$ cat src/rtl/io_unit_pkg.sv
// Shared types for the byte I/O execution unit: opcodes, queue entry, FSM states.
package io_unit_pkg;

  localparam int unsigned RSV_ID_W = 4;
  localparam int unsigned DATA_W   = 32;
  localparam int unsigned INSTR_W  = 6;
  localparam int unsigned BYTE_W   = 8;
  localparam int unsigned CDB_W    = RSV_ID_W + DATA_W;

  localparam logic [INSTR_W-1:0] I_IN  = 6'h10;
  localparam logic [INSTR_W-1:0] I_OUT = 6'h11;

  typedef struct packed {
    logic [RSV_ID_W-1:0] tag;
    logic [DATA_W-1:0]   value;
  } cdb_t;

  typedef struct packed {
    logic [RSV_ID_W-1:0] rob_id;
    logic [INSTR_W-1:0]  opcode;
    logic [RSV_ID_W-1:0] tag;
    logic [DATA_W-1:0]   value;
  } io_req_t;

  // Only the low byte of an operand ever reaches the port, so entries keep just that.
  typedef struct packed {
    logic [RSV_ID_W-1:0] rob_id;
    logic [INSTR_W-1:0]  opcode;
    logic [RSV_ID_W-1:0] tag;
    logic [BYTE_W-1:0]   value;
    logic                filled;
  } io_entry_t;

  typedef enum logic [1:0] {IDLE, WAIT, XFER, BCAST} io_state_t;

  function automatic logic is_io_op(input logic [INSTR_W-1:0] op);
    return (op == I_IN) || (op == I_OUT);
  endfunction

endpackage

$ cat src/rtl/io_unit_if.sv
// Dispatch, ROB, CDB and byte-port signals of the I/O unit.
interface io_unit_if;
  import io_unit_pkg::*;

  logic                i_valid;
  io_req_t             i_data;
  logic                i_filled;
  logic                i_ready;
  logic [RSV_ID_W-1:0] rob_head;
  logic                rob_head_valid;
  cdb_t                cdb;
  logic                cdb_valid;
  cdb_t                o_cdb;
  logic                o_valid;
  logic                o_ready;
  logic [BYTE_W-1:0]   io_o_data;
  logic                io_o_valid;
  logic                io_o_ready;
  logic [BYTE_W-1:0]   io_i_data;
  logic                io_i_valid;
  logic                io_i_ready;

  modport slave (
    input  i_valid, i_data, i_filled, rob_head, rob_head_valid, cdb, cdb_valid,
           o_ready, io_o_ready, io_i_data, io_i_valid,
    output i_ready, o_cdb, o_valid, io_o_data, io_o_valid, io_i_ready
  );

  modport master (
    output i_valid, i_data, i_filled, rob_head, rob_head_valid, cdb, cdb_valid,
           o_ready, io_o_ready, io_i_data, io_i_valid,
    input  i_ready, o_cdb, o_valid, io_o_data, io_o_valid, io_i_ready
  );

endinterface

$ cat src/rtl/io_queue.sv
// In-order circular buffer of pending I/O ops; unfilled entries snoop the CDB.
module io_queue
  import io_unit_pkg::*;
#(
  parameter  int unsigned DEPTH = 4,
  localparam int unsigned PTR_W = $clog2(DEPTH),
  localparam int unsigned CNT_W = PTR_W + 1
) (
  input  logic                clk,
  input  logic                nrst,
  input  logic                push_i,
  input  io_entry_t           push_entry_i,
  input  logic                pop_i,
  input  logic                snoop_valid_i,
  input  logic [RSV_ID_W-1:0] snoop_tag_i,
  input  logic [BYTE_W-1:0]   snoop_byte_i,
  output logic [RSV_ID_W-1:0] head_rob_id_o,
  output logic                head_is_out_o,
  output logic [BYTE_W-1:0]   head_value_o,
  output logic                head_filled_o,
  output logic [CNT_W-1:0]    count_o,
  output logic                ready_o
);

  io_entry_t          mem_q [DEPTH];
  logic [DEPTH-1:0]   vld_q;
  logic [PTR_W-1:0]   wr_ptr_q, rd_ptr_q;
  logic [CNT_W-1:0]   count_q, count_d;
  logic               ready_q;
  io_entry_t          push_fill;

  // A broadcast landing on the dispatch cycle fills the entry as it is written.
  always_comb begin
    push_fill = push_entry_i;
    if (!push_entry_i.filled && snoop_valid_i && (snoop_tag_i == push_entry_i.tag)) begin
      push_fill.value  = snoop_byte_i;
      push_fill.filled = 1'b1;
    end
  end

  always_comb begin
    count_d = count_q;
    case ({push_i, pop_i})
      2'b10:   count_d = count_q + CNT_W'(1);
      2'b01:   count_d = count_q - CNT_W'(1);
      default: count_d = count_q;
    endcase
  end

  always_ff @(posedge clk or negedge nrst) begin
    if (!nrst) begin
      wr_ptr_q <= '0;
      rd_ptr_q <= '0;
      count_q  <= '0;
      ready_q  <= 1'b1;
      vld_q    <= '0;
      for (int unsigned i = 0; i < DEPTH; i++) mem_q[PTR_W'(i)] <= '0;
    end else begin
      for (int unsigned i = 0; i < DEPTH; i++) begin
        if (vld_q[PTR_W'(i)] && !mem_q[PTR_W'(i)].filled && snoop_valid_i &&
            (mem_q[PTR_W'(i)].tag == snoop_tag_i)) begin
          mem_q[PTR_W'(i)].value  <= snoop_byte_i;
          mem_q[PTR_W'(i)].filled <= 1'b1;
        end
      end
      if (push_i) begin
        mem_q[wr_ptr_q] <= push_fill;
        vld_q[wr_ptr_q] <= 1'b1;
        wr_ptr_q        <= wr_ptr_q + PTR_W'(1);
      end
      if (pop_i) begin
        vld_q[rd_ptr_q] <= 1'b0;
        rd_ptr_q        <= rd_ptr_q + PTR_W'(1);
      end
      count_q <= count_d;
      ready_q <= (count_d != CNT_W'(DEPTH));
    end
  end

  assign head_rob_id_o = mem_q[rd_ptr_q].rob_id;
  assign head_is_out_o = (mem_q[rd_ptr_q].opcode == I_OUT);
  assign head_value_o  = mem_q[rd_ptr_q].value;
  assign head_filled_o = mem_q[rd_ptr_q].filled;
  assign count_o       = count_q;
  assign ready_o       = ready_q;

endmodule

$ cat src/rtl/io_unit.sv
// Byte I/O execution unit: runs the queue head through the io handshake once it is ROB head.
module io_unit
  import io_unit_pkg::*;
#(
  parameter int unsigned DEPTH = 4
) (
  input logic      clk,
  input logic      nrst,
  io_unit_if.slave bus
);

  localparam int unsigned CNT_W = $clog2(DEPTH) + 1;

  io_state_t           state_q;
  io_entry_t           push_entry;
  logic [RSV_ID_W-1:0] head_rob_id;
  logic                head_is_out, head_filled;
  logic [BYTE_W-1:0]   head_value;
  logic [CNT_W-1:0]    count;
  logic                queue_ready, push_c, pop_c, head_go_c;
  logic                io_o_valid_q, io_i_ready_q, o_valid_q;
  logic [BYTE_W-1:0]   io_o_data_q;
  cdb_t                o_cdb_q;

  assign push_entry = '{rob_id: bus.i_data.rob_id, opcode: bus.i_data.opcode,
                        tag: bus.i_data.tag, value: bus.i_data.value[BYTE_W-1:0],
                        filled: bus.i_filled};
  assign push_c     = bus.i_valid && queue_ready && is_io_op(bus.i_data.opcode);
  assign pop_c      = (state_q == BCAST) && bus.o_ready;
  // I_IN needs no operand; I_OUT waits for its byte to be filled.
  assign head_go_c  = bus.rob_head_valid && (bus.rob_head == head_rob_id) &&
                      (!head_is_out || head_filled);

  io_queue #(.DEPTH(DEPTH)) u_queue (
    .clk           (clk),
    .nrst          (nrst),
    .push_i        (push_c),
    .push_entry_i  (push_entry),
    .pop_i         (pop_c),
    .snoop_valid_i (bus.cdb_valid),
    .snoop_tag_i   (bus.cdb.tag),
    .snoop_byte_i  (bus.cdb.value[BYTE_W-1:0]),
    .head_rob_id_o (head_rob_id),
    .head_is_out_o (head_is_out),
    .head_value_o  (head_value),
    .head_filled_o (head_filled),
    .count_o       (count),
    .ready_o       (queue_ready)
  );

  always_ff @(posedge clk or negedge nrst) begin
    if (!nrst) begin
      state_q      <= IDLE;
      io_o_valid_q <= 1'b0;
      io_o_data_q  <= '0;
      io_i_ready_q <= 1'b0;
      o_valid_q    <= 1'b0;
      o_cdb_q      <= '0;
    end else begin
      case (state_q)
        IDLE: if (count != '0) state_q <= WAIT;
        WAIT: begin
          if (head_go_c) begin
            state_q <= XFER;
            if (head_is_out) begin
              io_o_valid_q <= 1'b1;
              io_o_data_q  <= head_value;
            end else begin
              io_i_ready_q <= 1'b1;
            end
          end
        end
        XFER: begin
          if (io_o_valid_q && bus.io_o_ready) begin
            io_o_valid_q <= 1'b0;
            o_valid_q    <= 1'b1;
            o_cdb_q      <= '{tag: head_rob_id, value: '0};
            state_q      <= BCAST;
          end else if (io_i_ready_q && bus.io_i_valid) begin
            io_i_ready_q <= 1'b0;
            o_valid_q    <= 1'b1;
            o_cdb_q      <= '{tag: head_rob_id, value: DATA_W'(bus.io_i_data)};
            state_q      <= BCAST;
          end
        end
        BCAST: begin
          if (bus.o_ready) begin
            o_valid_q <= 1'b0;
            state_q   <= ((count == CNT_W'(1)) && !push_c) ? IDLE : WAIT;
          end
        end
        default: state_q <= IDLE;
      endcase
    end
  end

  assign bus.i_ready    = queue_ready;
  assign bus.io_o_valid = io_o_valid_q;
  assign bus.io_o_data  = io_o_data_q;
  assign bus.io_i_ready = io_i_ready_q;
  assign bus.o_valid    = o_valid_q;
  assign bus.o_cdb      = o_cdb_q;

endmodule

$ cat src/flat_wrapper.sv
// flat-port wrapper written by rule: the top's interface ports become plain ports
module io_unit_flat import io_unit_pkg::*;
#(
  parameter int unsigned DEPTH = 4
)
  (clk, nrst, bus_i_valid, bus_i_data, bus_i_filled, bus_rob_head, bus_rob_head_valid, bus_cdb, bus_cdb_valid, bus_o_ready, bus_io_o_ready, bus_io_i_data, bus_io_i_valid, bus_i_ready, bus_o_cdb, bus_o_valid, bus_io_o_data, bus_io_o_valid, bus_io_i_ready);
  io_unit_if bus_i ();
  input logic clk;
  input logic nrst;
  input wire logic [$bits(bus_i.i_valid)-1:0] bus_i_valid;
  input wire logic [$bits(bus_i.i_data)-1:0] bus_i_data;
  input wire logic [$bits(bus_i.i_filled)-1:0] bus_i_filled;
  input wire logic [$bits(bus_i.rob_head)-1:0] bus_rob_head;
  input wire logic [$bits(bus_i.rob_head_valid)-1:0] bus_rob_head_valid;
  input wire logic [$bits(bus_i.cdb)-1:0] bus_cdb;
  input wire logic [$bits(bus_i.cdb_valid)-1:0] bus_cdb_valid;
  input wire logic [$bits(bus_i.o_ready)-1:0] bus_o_ready;
  input wire logic [$bits(bus_i.io_o_ready)-1:0] bus_io_o_ready;
  input wire logic [$bits(bus_i.io_i_data)-1:0] bus_io_i_data;
  input wire logic [$bits(bus_i.io_i_valid)-1:0] bus_io_i_valid;
  output wire logic [$bits(bus_i.i_ready)-1:0] bus_i_ready;
  output wire logic [$bits(bus_i.o_cdb)-1:0] bus_o_cdb;
  output wire logic [$bits(bus_i.o_valid)-1:0] bus_o_valid;
  output wire logic [$bits(bus_i.io_o_data)-1:0] bus_io_o_data;
  output wire logic [$bits(bus_i.io_o_valid)-1:0] bus_io_o_valid;
  output wire logic [$bits(bus_i.io_i_ready)-1:0] bus_io_i_ready;
  assign bus_i.i_valid = bus_i_valid;
  assign bus_i.i_data = bus_i_data;
  assign bus_i.i_filled = bus_i_filled;
  assign bus_i.rob_head = bus_rob_head;
  assign bus_i.rob_head_valid = bus_rob_head_valid;
  assign bus_i.cdb = bus_cdb;
  assign bus_i.cdb_valid = bus_cdb_valid;
  assign bus_i.o_ready = bus_o_ready;
  assign bus_i.io_o_ready = bus_io_o_ready;
  assign bus_i.io_i_data = bus_io_i_data;
  assign bus_i.io_i_valid = bus_io_i_valid;
  assign bus_i_ready = bus_i.i_ready;
  assign bus_o_cdb = bus_i.o_cdb;
  assign bus_o_valid = bus_i.o_valid;
  assign bus_io_o_data = bus_i.io_o_data;
  assign bus_io_o_valid = bus_i.io_o_valid;
  assign bus_io_i_ready = bus_i.io_i_ready;
  io_unit #(.DEPTH(DEPTH)) u_core (.clk(clk), .nrst(nrst), .bus(bus_i));
endmodule
$ cat config.mk
export PLATFORM = asap7
export DESIGN_NAME = io_unit_flat
export DESIGN_NICKNAME = d
export VERILOG_FILES = /design/src/rtl/io_unit_pkg.sv /design/src/rtl/io_unit_if.sv /design/src/rtl/io_queue.sv /design/src/rtl/io_unit.sv /design/src/flat_wrapper.sv
export SDC_FILE = /design/constraint.sdc
export NUM_CORES = 1
export LEC_CHECK = 0
export ABC_AREA = 1
export BUFFER_PORTS_ARGS = -buffer_cell BUFx2_ASAP7_75t_R
export CAP_MARGIN = 15
export CORE_MARGIN = 1
export CORE_UTILIZATION = 40
export CORNER = BC
export DETAILED_ROUTE_END_ITERATION = 12
export RECOVER_POWER = 50
export SYNTH_ARGS = -nofsm -noshare
export SYNTH_HDL_FRONTEND = slang
export SYNTH_SLANG_ARGS = --single-unit
$ cat constraint.sdc
# times in ps, capacitances in fF
create_clock -name clk -period 220 [get_ports clk]
set_input_delay 55 -clock clk [delete_from_list [all_inputs] [get_ports clk]]
set_output_delay 55 -clock clk [all_outputs]
set_load 1 [all_outputs]
* After elaboration in Yosys (flattened, before gate mapping) *
Index checks and enable logic that the tools add are counted.

cells by class
  $add $sub $neg = 4
  $mul = 0
  divide/modulo/power cells = 0
  order comparisons = 7
  equal/unequal tests = 25
  shifts and indexed selects = 0
  muxes and demuxes = 41
  bitwise logic cells = 5
  reductions and logical operators = 45

operator list
  kind                                                    count
  bitwise mux 92 bit                                      1
  2-to-1 mux 78 bit                                       1
  2-to-1 mux 36 bit                                       2
  2-to-1 mux 23 bit                                       3
  binary-select mux 23 bit (select 2 bit)                 1
  demux 23 bit (select 2 bit)                             1
  2-to-1 mux 9 bit                                        5
  logical AND 1 bit                                       25
  equality test 4 bit                                     6
  equality test 6 x 5 -> 1 bit (second input constant)    3
  2-to-1 mux 1 bit                                        13
  2-to-1 mux 2 bit                                        5
  inequality test 2 x 1 -> 1 bit (second input constant)  5
  2-to-1 mux 4 bit                                        2
  one-hot mux 2 bit (4 select lines)                      1
  AND reduction 4 bit                                     2
  zero test 1 bit                                         7
  equality test 2 bit (second input constant)             3
  >= comparator 3 bit (second input constant)             2
  < comparator 2 x 3 -> 1 bit (second input constant)     2
  inequality test 2 bit (second input constant)           3
  inverter 2 -> 3 bit                                     2
  one-hot mux 1 bit (2 select lines)                      3
  one-hot mux 3 bit (2 select lines)                      1
  other kinds (20)                                        28

word-level totals
  register bits after elaboration = 153
  latch bits = 0
  memory bits (writable) = 0
  memory bits (read-only) = 0
  input port bits = 103
  output and inout port bits = 48
  word-level logic and storage cells = 159
  memories kept = 0

* Longest topological paths before layout *
Gate-level depths: netlist of run 1.

  depth in word-level cells = 10
  mapped depth = 14
  depth with buffers taken out = 10

* Hierarchy *
From an unflattened synthesis of run 1, not the netlist that was laid out.

unflattened totals
  cells, all modules = 841
  area, all modules = 117.019 um^2

by module, submodules not included
  module    instances  cells an instance  area each (um^2)  seq. area each (um^2)
  io_queue  1          655                93.429            39.424
  io_unit   1          186                23.590            9.477

* Least setup slack after synthesis of run 1 *
Ideal clock, no wire load.

  path type = input port to flip-flop
  from = input bus_cdb[35]
  to = register u_core.u_queue.mem_q[7] (netlist name)
  library setup time = 15.3 ps
  arrival = 220.3 ps
  required time = 204.7 ps
  path slack = -15.6 ps
  cell stages on the path = 9
  buffers on the path = 3
  cell sequence = BUFx2 XOR2x2 OR5x1 BUFx2 BUFx3 NAND2x1 OA21x2 INVx1 OAI21x1

between the ends
  longest elaborated chain between the ends = 5
  elaborated cells on any way between the ends = 8
  classes of those cells = eq/ne (2); mux (4); reduce/logical (2)

RTL lines
  element                                 RTL line                        source
  start: declaration                      flat_wrapper.sv:15              input wire logic [$bits(bus_i.cdb)-1:0] bus_cdb;
  equality test 4 bit (on tied branches)  io_queue.sv:61, io_queue.sv:35
  logical AND 1 bit (on tied branches)    io_queue.sv:60, io_queue.sv:35
  2-to-1 mux 9 bit (on tied branches)     io_queue.sv:60, io_queue.sv:35
  bitwise mux 92 bit                      io_queue.sv:67                  mem_q[wr_ptr_q] <= push_fill;
  2-to-1 mux 78 bit *                     io_queue.sv:66                  if (push_i) begin
  end signal: indexed assignment          io_queue.sv:67
  end: declaration                        io_queue.sv:25                  io_entry_t mem_q [DEPTH];

Mark *: on every way between the ends. The rest lies on a longest branch, timed or not.
A chain may end at the register's enable or synchronous reset.

* Worst setup path after layout of run 1 *
  from = register u_core.u_queue.rd_ptr_q[0]
  to = register u_core.state_q[0]

between the ends
  longest elaborated chain between the ends = 10
  elaborated cells on any way between the ends = 12
  classes of those cells = eq/ne (3); mux (3); bitwise (1); reduce/logical (5)

RTL lines
  element                                                 RTL line                                        source
  start: declaration                                      io_queue.sv:27                                  logic [PTR_W-1:0] wr_ptr_q, rd_ptr_q;
  start signal: assignment                                io_queue.sv:73                                  rd_ptr_q <= rd_ptr_q + PTR_W'(1);
  inverter 2 -> 3 bit (implied by the code) *             io_queue.sv:80, io_queue.sv:81, io_queue.sv:83
  binary-select mux 23 bit (select 2 bit) *               io_queue.sv:80, io_queue.sv:81, io_queue.sv:83
  2-to-1 mux 23 bit (implied by the code) * (2 in a row)  io_queue.sv:83                                  assign head_filled_o = mem_q[rd_ptr_q].filled;
  equality test 6 x 5 -> 1 bit                            io_queue.sv:81                                  assign head_is_out_o = (mem_q[rd_ptr_q].opcode == I_OUT);
  zero test 1 bit                                         io_unit.sv:32                                   (!head_is_out || head_filled);
  logical OR 1 bit                                        io_unit.sv:32
  logical AND 1 bit *                                     io_unit.sv:31                                   assign head_go_c = bus.rob_head_valid && (bus.rob_head == head_rob_id) &&
  inequality test 2 x 1 -> 1 bit (no line) *              n/a
  AND reduction 4 bit (no line) *                         n/a
  end signal: assignment                                  io_unit.sv:89                                   state_q <= ((count == CNT_W'(1)) && !push_c) ? IDLE : WAIT;
  end: declaration                                        io_unit.sv:14                                   io_state_t state_q;

Mark *: on every way between the ends. The rest lies on a longest branch, timed or not. The select of a mux whose other input is x is not followed.

==> results of run 1 <==
synth_stat cells, drive strengths merged:
master | n | share of area (%)
AOI21 | 28 | 3.0
OR2 | 10 | 0.80
NOR2 | 136 | 11
OA211 | 9 | 0.96
AND5 | 3 | 0.32
OA21 | 6 | 0.56
XNOR2 | 5 | 0.73
AND2 | 15 | 1.2
OAI22 | 1 | 0.13
XOR2 | 19 | 2.8
OR5 | 1 | 0.11
TIEHI | 1 | 0.040
AND3 | 38 | 3.0
OA22 | 5 | 0.67
AOI22 | 3 | 0.40
AO22 | 9 | 1.1
AO21 | 79 | 6.3
OAI21 | 32 | 3.4
TIELO | 1 | 0.040
NAND3 | 8 | 1.2
BUF | 55 | 4.5
AND4 | 1 | 0.11
DFFASRHQN | 129 | 45
NAND2 | 101 | 8.4
INV | 100 | 4.1
OR3 | 1 | 0.080
NOR3 | 2 | 0.29
cells by family after synthesis:
logic type / synth area share [%]
and+or+nand+nor: 26.5
AOI/OAI and AO/OA: 16.5
buffers and inverters: 8.67
DFF: 44.7
xor gates and xnor gates: 3.53
other: 0.0799
sequential cells by signal, summed over array words and instances, names as in the netlist:
register	count
u_core.u_queue.wr_ptr_q	2
u_core.bus.io_i_ready	1
u_core.u_queue.mem_q	92
u_core.u_queue.vld_q	4
u_core.bus.o_cdb	12
u_core.u_queue.count_o	3
u_core.bus.io_o_valid	1
u_core.bus.o_valid	1
u_core.state_q	2
u_core.u_queue.rd_ptr_q	2
u_core.bus.io_o_data	8
u_core.u_queue.ready_o	1
critical path: cells and delay by family (launching register included):
kind | cells | cell delay (ps)
AND/OR/NAND/NOR | 5 | 64
buffers and inverters | 3 | 53
AO/OA/AOI/OAI | 4 | 47
flip-flops | 1 | 45
worst min path at each step:
stage | slack (ps) | startpoint | cells after the start | endpoint
6_report | 7 | bus_io_i_data[6] | 2 | u_core.bus.o_cdb[6]
5_1_grt | 4 | bus_io_i_data[5] | 2 | u_core.bus.o_cdb[5]
4_1_cts | 4 | nrst | 1 | u_core.u_queue.mem_q[84]
3_5_place_dp | 37 | u_core.u_queue.mem_q[40] | 1 | u_core.u_queue.mem_q[40]
3_3_place_gp | 37 | u_core.u_queue.mem_q[40] | 1 | u_core.u_queue.mem_q[40]
2_1_floorplan | 29 | nrst | 0 | u_core.u_queue.ready_o
per-stage QoR:
stage	cells	setup slack, ps
6_report	1198	-7.50
5_1_grt	1198	-14.5
4_1_cts	1196	-6.10
3_5_place_dp	1159	-8.50
3_3_place_gp	1159	-7.13
2_1_floorplan	949	-9.35
layer usage:
layer / share of wire [%] / global-route usage (%)
M2: 42 / 19.7
M7: 0 / 0
M6: 0 / 0
M3: 47 / 15.6
M5: 3.3 / 2.37
M4: 7.6 / 2.05
where the power goes:
part | switching (W) | internal [W]
Combinational | 0.000912 | 0.000885
Sequential | 0.000253 | 0.00128
Clock | 0.000393 | 0.000624
Total | 0.00156 | 0.00279
final cells by class:
| class | count | area [um^2] |
|---|---|---|
| clock inverters | 9 | 0.773 |
| well taps | 120 | 3.50 |
| tie cells | 153 | 6.69 |
| flip-flops and latches | 129 | 48.9 |
| clock buffers | 23 | 4.71 |
| multi-input cells | 512 | 51.4 |
| repair buffers | 152 | 13.2 |
| fillers | 1481 | 133 |
| inverters | 100 | 4.61 |
timing repair:
action,in CTS,in global routing
gates resized for setup,4,2
setup buffers,5,2
hold buffers,0,0
endpoints found under the setup margin,9,12
pin swaps,5,3
==> run_results.csv, run 1 <==
group,metric,value,unit
place,dp_hpwl,1670,um
routing,drc,0,
status,outcome,"complete, but fails checks",
synth,ys_seq_elements,129,
timing,timing.final.ws_setup,-7.50,ps
pwr,power_density,32500,nW/um^2
critical_path,crit_path_max_fanout,8,
finish,final_common_cell,"NOR2x1",
floorplanning,die_height,18.5,um
finish,drive_above_1_share,25.3,%
routing,final_antenna_net_count,0,
timing,setup-tns-final,-56.6,ps
routing,wl_m4,171,um
timing,grt_setup_unrepaired,"yes",
timing,period_share,103,%
synth,syn_area,109,um^2
clocking,numClockSinks,129,
floorplanning,ios,151,
synth,synth_seq_area_share,44.7,%
timing,setup_viol,10,
clocking,cts-root-buf,"BUFx4",
critical_path,cp_slowest_stage_delay,45,ps
timing,finClkSkew,4.83,ps
status,violations,"setup timing",
floorplanning,coreArea,267,um^2
timing,finalHoldViolations,0,
finish,nets,1168,
synth,yosysUniqueCellTypes,38,
routing,vias_per_cell,6.14,
timing,fmax,4.40,GHz
critical_path,startpoint_type,"flop",
pwr,total_leakage_power,73.3,nW
place,gp_congestion,0.552,
routing,drt_first_pass_iters,4,
routing,wl_m2,946,um
global_route,grt_pass1_wl,3540,um
critical_path,reg2reg_slack,-8,ps
clocking,path_clk_slew,12,ps
timing,final-max-slew-violation-count,0,
critical_path,r2r_end,"u_core.state_q[0]",
critical_path,crit_slowest_cell,"DFFASRHQNx1",
place,io_buffers,78,
clocking,clkLatencyLatePin,63,ps
routing,routed-wl-m3,1050,um
critical_path,r2r_cells,12,
synth,synthCells,798,
global_route,grt_start_max_net_pins,37,
global_route,grt_pass1_vias,6981,
worst_hold_path,min_path_type,"input pin to flop",
routing,wirelength,2240,um
finish,mostFrequentLayoutCells,"NOR2x1 (130), DFFASRHQNx1 (129), TIEHIx1 (129)",
critical_path,path_class,"flop to flop",
timing,max_slew.worst_pin.slew,123,ps
critical_path,required,268,ps
clocking,h-tree-depth,4,
critical_path,worstPathArrival,276,ps
critical_path,cp-startpoint,"u_core.u_queue.rd_ptr_q[0]",
synth,yosys_warnings,1,
finish,fin_area,134,um^2
finish,diodes,0,
floorplanning,die_area,344,um^2
routing,num_vias,7353,
critical_path,crit_chain,"BUFx6f -> BUFx6f -> NOR2x1 -> OAI21x1 -> NAND2x2 -> NAND2x1 -> AOI21x1 -> NAND2x1 -> BUFx3 -> OAI21x1 -> AND2x2 -> AOI21x1",
global_route,grt-ovfl-total,0,
clocking,cts_buffers,17,
synth,avgSynthCellArea,0.137,um^2
routing,wl_per_cell,1.87,um
routing,drt-initial-drc-count,93,
floorplanning,start_util,41.0,%
critical_path,cp-endpoint,"u_core.state_q[0]",
timing,max_slew_margin,61.5,%
critical_path,rr_startpoint,"u_core.u_queue.rd_ptr_q[0]",
place,postPlaceCellArea,128,um^2
floorplanning,std_cell_rows,60,
clocking,clockBufferDepth,2,
timing,whs,7.17,ps
floorplanning,die_w,18.5,um
clocking,cts_tree,"done",
pwr,total_power,0.00435,W
run,drv_cap,0,
timing,min_period,228,ps
critical_path,end_kind,"flop",
finish,area_growth,22.2,%
global_route,grt_use_total,8.08,%
finish,utilization,50.1,%
pwr,ir_drop,10300,uV
Power figures use the tool's default switching activity.
==> inputs of run 2 (changes only) <==
ABC_AREA = default   (was 1)
==> run 2 against run 1 <==
The flow still finishes with violations (setup timing). Global-route usage is 0.093 points higher. Non-clock buffer count grew 4. Hold slack worse by 4.3 ps. Cell count decreased by 13%. Critical endpoint is now u_core.bus.io_o_data[3].
==> run_results.csv, run 2 <==
group,metric,value,unit
routing,drc,0,
synth,ys_seq_elements,129,
critical_path,worstPathArrival,302,ps
place,io_buffers,78,
timing,setup_viol,10,
synth,async_flop_share,100,%
routing,num_vias,6794,
clocking,cts_buffers,17,
place,dp_hpwl,1480,um
synth,yosysTopAreaCellShare,50.5,%
timing,fmax,3.95,GHz
timing,max_slew.worst_pin.slew,119,ps
critical_path,cp-startpoint,"u_core.u_queue.rd_ptr_q[0]",
pwr,power_density,28400,nW/um^2
synth,synth_seq_area_share,50.5,%
place,placedCellCount,1003,
pwr,total_leakage_power,66.8,nW
timing,finalHoldViolations,0,
timing,whs,2.87,ps
pwr,ir_drop,9960,uV
routing,wl_per_cell,1.95,um
finish,drive_above_1_share,35.1,%
routing,final_antenna_net_count,0,
critical_path,rr_startpoint,"u_core.u_queue.rd_ptr_q[0]",
run,drv_cap,0,
critical_path,reg2reg_slack,-33,ps
routing,drt_first_pass_iters,4,
critical_path,end_kind,"flop",
finish,fin_area,121,um^2
clocking,clockBufferDepth,2,
floorplanning,start_util,40.6,%
timing,max_slew_margin,62.9,%
routing,wirelength,2020,um
synth,syn_area,96.8,um^2
floorplanning,coreArea,239,um^2
clocking,clkLatencyLatePin,62,ps
place,pre_cts_ws,-33.6,ps
routing,drt-initial-drc-count,217,
critical_path,r2r_end,"u_core.bus.io_o_data[3]",
worst_hold_path,min_path_type,"input pin to flop",
global_route,grt_pass1_vias,6303,
global_route,grt_use_total,8.17,%
clocking,h-tree-depth,4,
clocking,postCtsHoldBufs,0,
floorplanning,die_height,17.6,um
timing,min_period,253,ps
global_route,grt_pass1_wl,3160,um
clocking,cts_tree,"done",
floorplanning,die_area,308,um^2
critical_path,startpoint_type,"flop",
critical_path,path_class,"flop to flop",
finish,largest_register_ffs,92,
timing,period_share,115,%
clocking,cts-root-buf,"BUFx4",
place,gp_congestion,0.553,
synth,synthTopCellsByCount,"DFFASRHQNx1 (129), INVx1 (93), AO21x1 (54), NOR2x1 (54), BUFx2 (48)",
finish,fin_cells,1040,
timing,finClkSkew,4.07,ps
synth,synth.area.top_cells,"DFFASRHQNx1 (51%), AO222x2 (5.8%), AO21x1 (4.9%), NOR2x1 (4.9%), INVx1 (4.2%)",
clocking,numClockSinks,129,
floorplanning,std_cell_rows,57,
critical_path,cp-endpoint,"u_core.bus.io_o_data[3]",
timing,final-max-slew-violation-count,0,
routing,vias_per_cell,6.53,
floorplanning,die_w,17.6,um
synth,synth_top_cell_by_area,"DFFASRHQNx1",
global_route,grt_start_max_net_pins,38,
synth,avgSynthCellArea,0.151,um^2
critical_path,r2r_cells,8,
synth,yosysUniqueCellTypes,35,
finish,diodes,0,
synth,synthCells,639,
global_route,grt-ovfl-total,0,
timing,grt_setup_unrepaired,"yes",
floorplanning,ios,151,
synth,yosys_warnings,1,
finish,top_register,"u_core.u_queue.mem_q",
status,violations,"setup timing",
synth,ys.flop_type,"DFFASRHQNx1",
synth,synth_most_common_cell,"DFFASRHQNx1",
timing,timing.final.ws_setup,-33.1,ps
place,postPlaceCellArea,116,um^2
finish,area_growth,25.2,%
finish,mostFrequentLayoutCells,"DFFASRHQNx1 (129), TIEHIx1 (129), INVx1 (89)",
status,outcome,"complete, but fails checks",
clocking,path_clk_slew,13,ps
critical_path,required,269,ps
finish,nets,1016,
critical_path,crit_path_max_fanout,37,
-- run 2: final cells by class --
| type | instances | area (um^2) |
|---|---|---|
| tie | 153 | 6.69 |
| timing repair buffer | 156 | 13.0 |
| tap | 114 | 3.32 |
| fill | 1323 | 117 |
| sequential | 129 | 48.9 |
| inverter | 93 | 4.14 |
| clock inverter | 10 | 0.875 |
| clock buffer | 22 | 4.32 |
| multi-input combinational | 363 | 40.0 |
-- run 2: layer usage --
| layer | track usage, % | up-vias | wire [um] |
|---|---|---|---|
| M1 | - | 2560 | - |
| M2 | 19.2 | 3765 | 783 |
| M3 | 16.1 | 380 | 985 |
| M4 | 2.17 | 89 | 175 |
| M5 | 2.66 | 0 | 78 |
| M6 | 0 | 0 | 0 |
| M7 | 0 | - | 0 |
-- run 2: worst min-delay path by stage --
stage,startpoint,end,cells after the start
CTS,bus_io_i_data[3],u_core.bus.o_cdb[3],2
global placement,u_core.u_queue.mem_q[40],u_core.u_queue.mem_q[40],1
finish,bus_io_i_data[3],u_core.bus.o_cdb[3],2
global route,bus_io_i_data[3],u_core.bus.o_cdb[3],2
detailed placement,u_core.u_queue.mem_q[63],u_core.u_queue.mem_q[63],1
floorplan,nrst,u_core.u_queue.ready_o,0
-- run 2: worst max-delay path, stage by stage (launching register included) --
cell and delay [ps]:
DFFASRHQNx1 49, BUFx4 42, AND3x1 26, AO32x1 21, AOI22x1 10, OR5x1 36, BUFx6f 19, NAND2x1 13
OA21x2 16
-- run 2: logic make-up (layout without fill, tap and decap cells) --
logic type | count (synthesis) | count (layout) | synth area share, %
flops | 129 | 129 | 50.5
simple gates | 170 | 170 | 15.8
xor+xnor | 28 | 28 | 4.64
compound gates | 165 | 165 | 20.4
other cells | 2 | 153 | 0.0904
buf+inv | 145 | 281 | 8.48
-- run 2: repair_timing --
action | in CTS | in global routing
endpoints found under the setup margin | 10 | 12
resized for setup | 4 | 4
cloned | 1 | 0
pin swaps | 0 | 3
setup buffers | 2 | 2
-- run 2: stage by stage --
stage | total power [W] | TNS (ps) | util [%]
3_3_place_gp | 0.00246 | -1460 | 48.5
6_report | 0.00344 | -280 | 50.8
5_1_grt | 0.00355 | -372 | 50.8
2_1_floorplan | 0.00215 | -217 | -
4_1_cts | 0.00344 | -283 | 50.8
3_5_place_dp | 0.00247 | -1473 | 48.5
-- run 2: power by group --
part | switching, W | total, W | internal, W
logic | 0.000585 | 0.00126 | 0.000677
registers | 0.000147 | 0.00121 | 0.00107
clock network | 0.000393 | 0.000967 | 0.000573
==> inputs of run 3 (changes only) <==
HOLD_SLACK_MARGIN = 8.0   (was default)
SKIP_CTS_REPAIR_TIMING = 1   (was default)
==> run 3 against run 2 <==
The run still ends with setup timing unresolved. Hold slack improved by 7.6 ps. Setup slack got worse by 5.5 ps. Clock power fell by 0.4%. Sequential share of layout area fell by 0.27 points. Clock-buffer cell count did not move. Power barely moved. Combinational power barely moved. Register-to-register slack got worse by 6 ps. Via count rose by 0.44%. Wire length rose by 0.94%. Non-clock buffer count rose by 10. Critical endpoint is now u_core.bus.io_o_data[4]. Largest power group unchanged.
==> run_results.csv, run 3 (synthesis results as in run 2) <==
group,metric,value,unit
clocking,clockBufferDepth,2,
pwr,combPwrFrac,36.7,%
floorplanning,start_util,40.6,%
timing,finClkSkew,3.94,ps
global_route,grt_start_max_net_pins,38,
finish,mostFrequentLayoutCells,"DFFASRHQNx1 (129), TIEHIx1 (129), BUFx2 (96)",
global_route,grt_use_total,8.14,%
critical_path,required,267,ps
timing,final-max-slew-violation-count,0,
clocking,cts-root-buf,"BUFx4",
critical_path,path_class,"flop to flop",
timing,period_share,118,%
timing,timing.final.ws_setup,-38.6,ps
routing,vias_per_cell,6.50,
global_route,grt_pass1_wl,3150,um
pwr,power_density,28200,nW/um^2
routing,drt-initial-drc-count,209,
place,dp_hpwl,1480,um
routing,wirelength,2040,um
routing,drt_first_pass_iters,4,
pwr,p_sw,0.00112,W
timing,min_period,259,ps
pwr,ir_drop,9930,uV
finish,largest_register_ffs,92,
run,drv_cap,0,
pwr,total_leakage_power,67.4,nW
floorplanning,coreArea,239,um^2
timing,max_slew_margin,62.7,%
timing,fmax,3.87,GHz
timing,grt_setup_unrepaired,"yes",
place,io_buffers,78,
finish,diodes,0,
finish,utilization,51.1,%
finish,drive_above_1_share,35.8,%
global_route,grt-ovfl-total,0,
timing,finalHoldViolations,0,
finish,top_register,"u_core.u_queue.mem_q",
pwr,clkPwrFrac,28.0,%
pwr,swShare,32.6,%
timing,setup_viol,11,
critical_path,startpoint_type,"flop",
pwr,total_power,0.00344,W
routing,drc,0,
routing,final_antenna_net_count,0,
routing,num_vias,6824,
floorplanning,die_height,17.6,um
place,gp_congestion,0.553,
routing,wl_per_cell,1.94,um
timing,whs,10.4,ps
finish,area_growth,26.0,%
status,outcome,"complete, but fails checks",
clocking,path_clk_slew,11,ps
pwr,sequentialPowerShare,35.3,%
clocking,cts_tree,"done",
critical_path,worstPathArrival,306,ps
critical_path,end_kind,"flop",
floorplanning,die_area,308,um^2
finish,nets,1026,
worst_hold_path,min_path_type,"input pin to flop",
floorplanning,ios,151,
floorplanning,std_cell_rows,57,
status,violations,"setup timing",
clocking,clkLatencyLatePin,62,ps
clocking,numClockSinks,129,
clocking,h-tree-depth,4,
floorplanning,die_w,17.6,um
pwr,internal-power,0.00232,W
clocking,cts_buffers,17,
global_route,grt_pass1_vias,6276,
critical_path,crit_path_max_fanout,8,
timing,max_slew.worst_pin.slew,119,ps
-- run 3: cell count changes in the layout (fill, tap and decap cells not counted), sizes merged --
cell / before / now
BUF: 178 / 188
-- run 3: critical path, cell delays in order, from the launching register on --
cell and delay [ps]:
DFFASRHQNx1 49, BUFx6f 20, BUFx6f 14, NAND2x1 5, OA211x2 27, OR3x1 21, AO22x2 20, OR5x1 37
BUFx6f 19, NAND2x1 12, OA21x2 16
-- run 3: final cells by class --
class / instances / area [um^2]
tie cells: 153 / 6.69
inverters: 93 / 4.13
repair buffers: 166 / 13.7
well taps: 114 / 3.32
multi-input cells: 363 / 40.0
fillers: 1316 / 117
clock buffers: 22 / 4.32
clock inverters: 10 / 0.875
flip-flops and latches: 129 / 48.9
-- run 3: final timing paths --
| path | start | to | slack (ps) | cells past startpoint |
|---|---|---|---|---|
| setup / recovery | u_core.u_queue.rd_ptr_q[0] | u_core.bus.io_o_data[4] | -39 | 10 |
| hold / removal | bus_i_data[45] | u_core.u_queue.mem_q[45] | 10 | 2 |
| setup reg to reg | u_core.u_queue.rd_ptr_q[0] | u_core.bus.io_o_data[4] | -39 | 10 |
| hold reg to reg | u_core.u_queue.mem_q[40] | u_core.u_queue.mem_q[40] | 38 | 1 |
| max in group asynchronous | nrst | u_core.u_queue.mem_q[51] | 108 | 3 |
| min in group asynchronous | nrst | u_core.u_queue.mem_q[91] | 24 | 2 |
-- run 3: power by group through the flow --
stage               clock network, W  registers [W]  logic (W)
floorplan                          0        0.00121   0.000939
global placement                   0        0.00123    0.00123
detailed placement                 0        0.00123    0.00124
CTS                         0.000973        0.00121    0.00124
global route                 0.00100        0.00123    0.00133
finish                      0.000963        0.00121    0.00126
-- run 3: through the flow --
step                TNS [ps]  worst slack, ps  area (um^2)  instances
floorplan               -217            -34.4          104        790
global placement       -1460            -32.1          116       1003
detailed placement     -1473            -33.6          116       1003
CTS                     -290            -36.6          121       1035
global route            -410            -45.8          122       1050
finish                  -324            -38.6          122       1050
-- run 3: metal layers --
metal  wire (um)  vias to the layer above  track usage (%)
M7             0                        -                0
M6             0                        0                0
M5            73                        0             2.66
M4           180                       87             2.17
M3          1000                      407             16.0
M2           788                     3750             19.2
M1             -                     2580                -
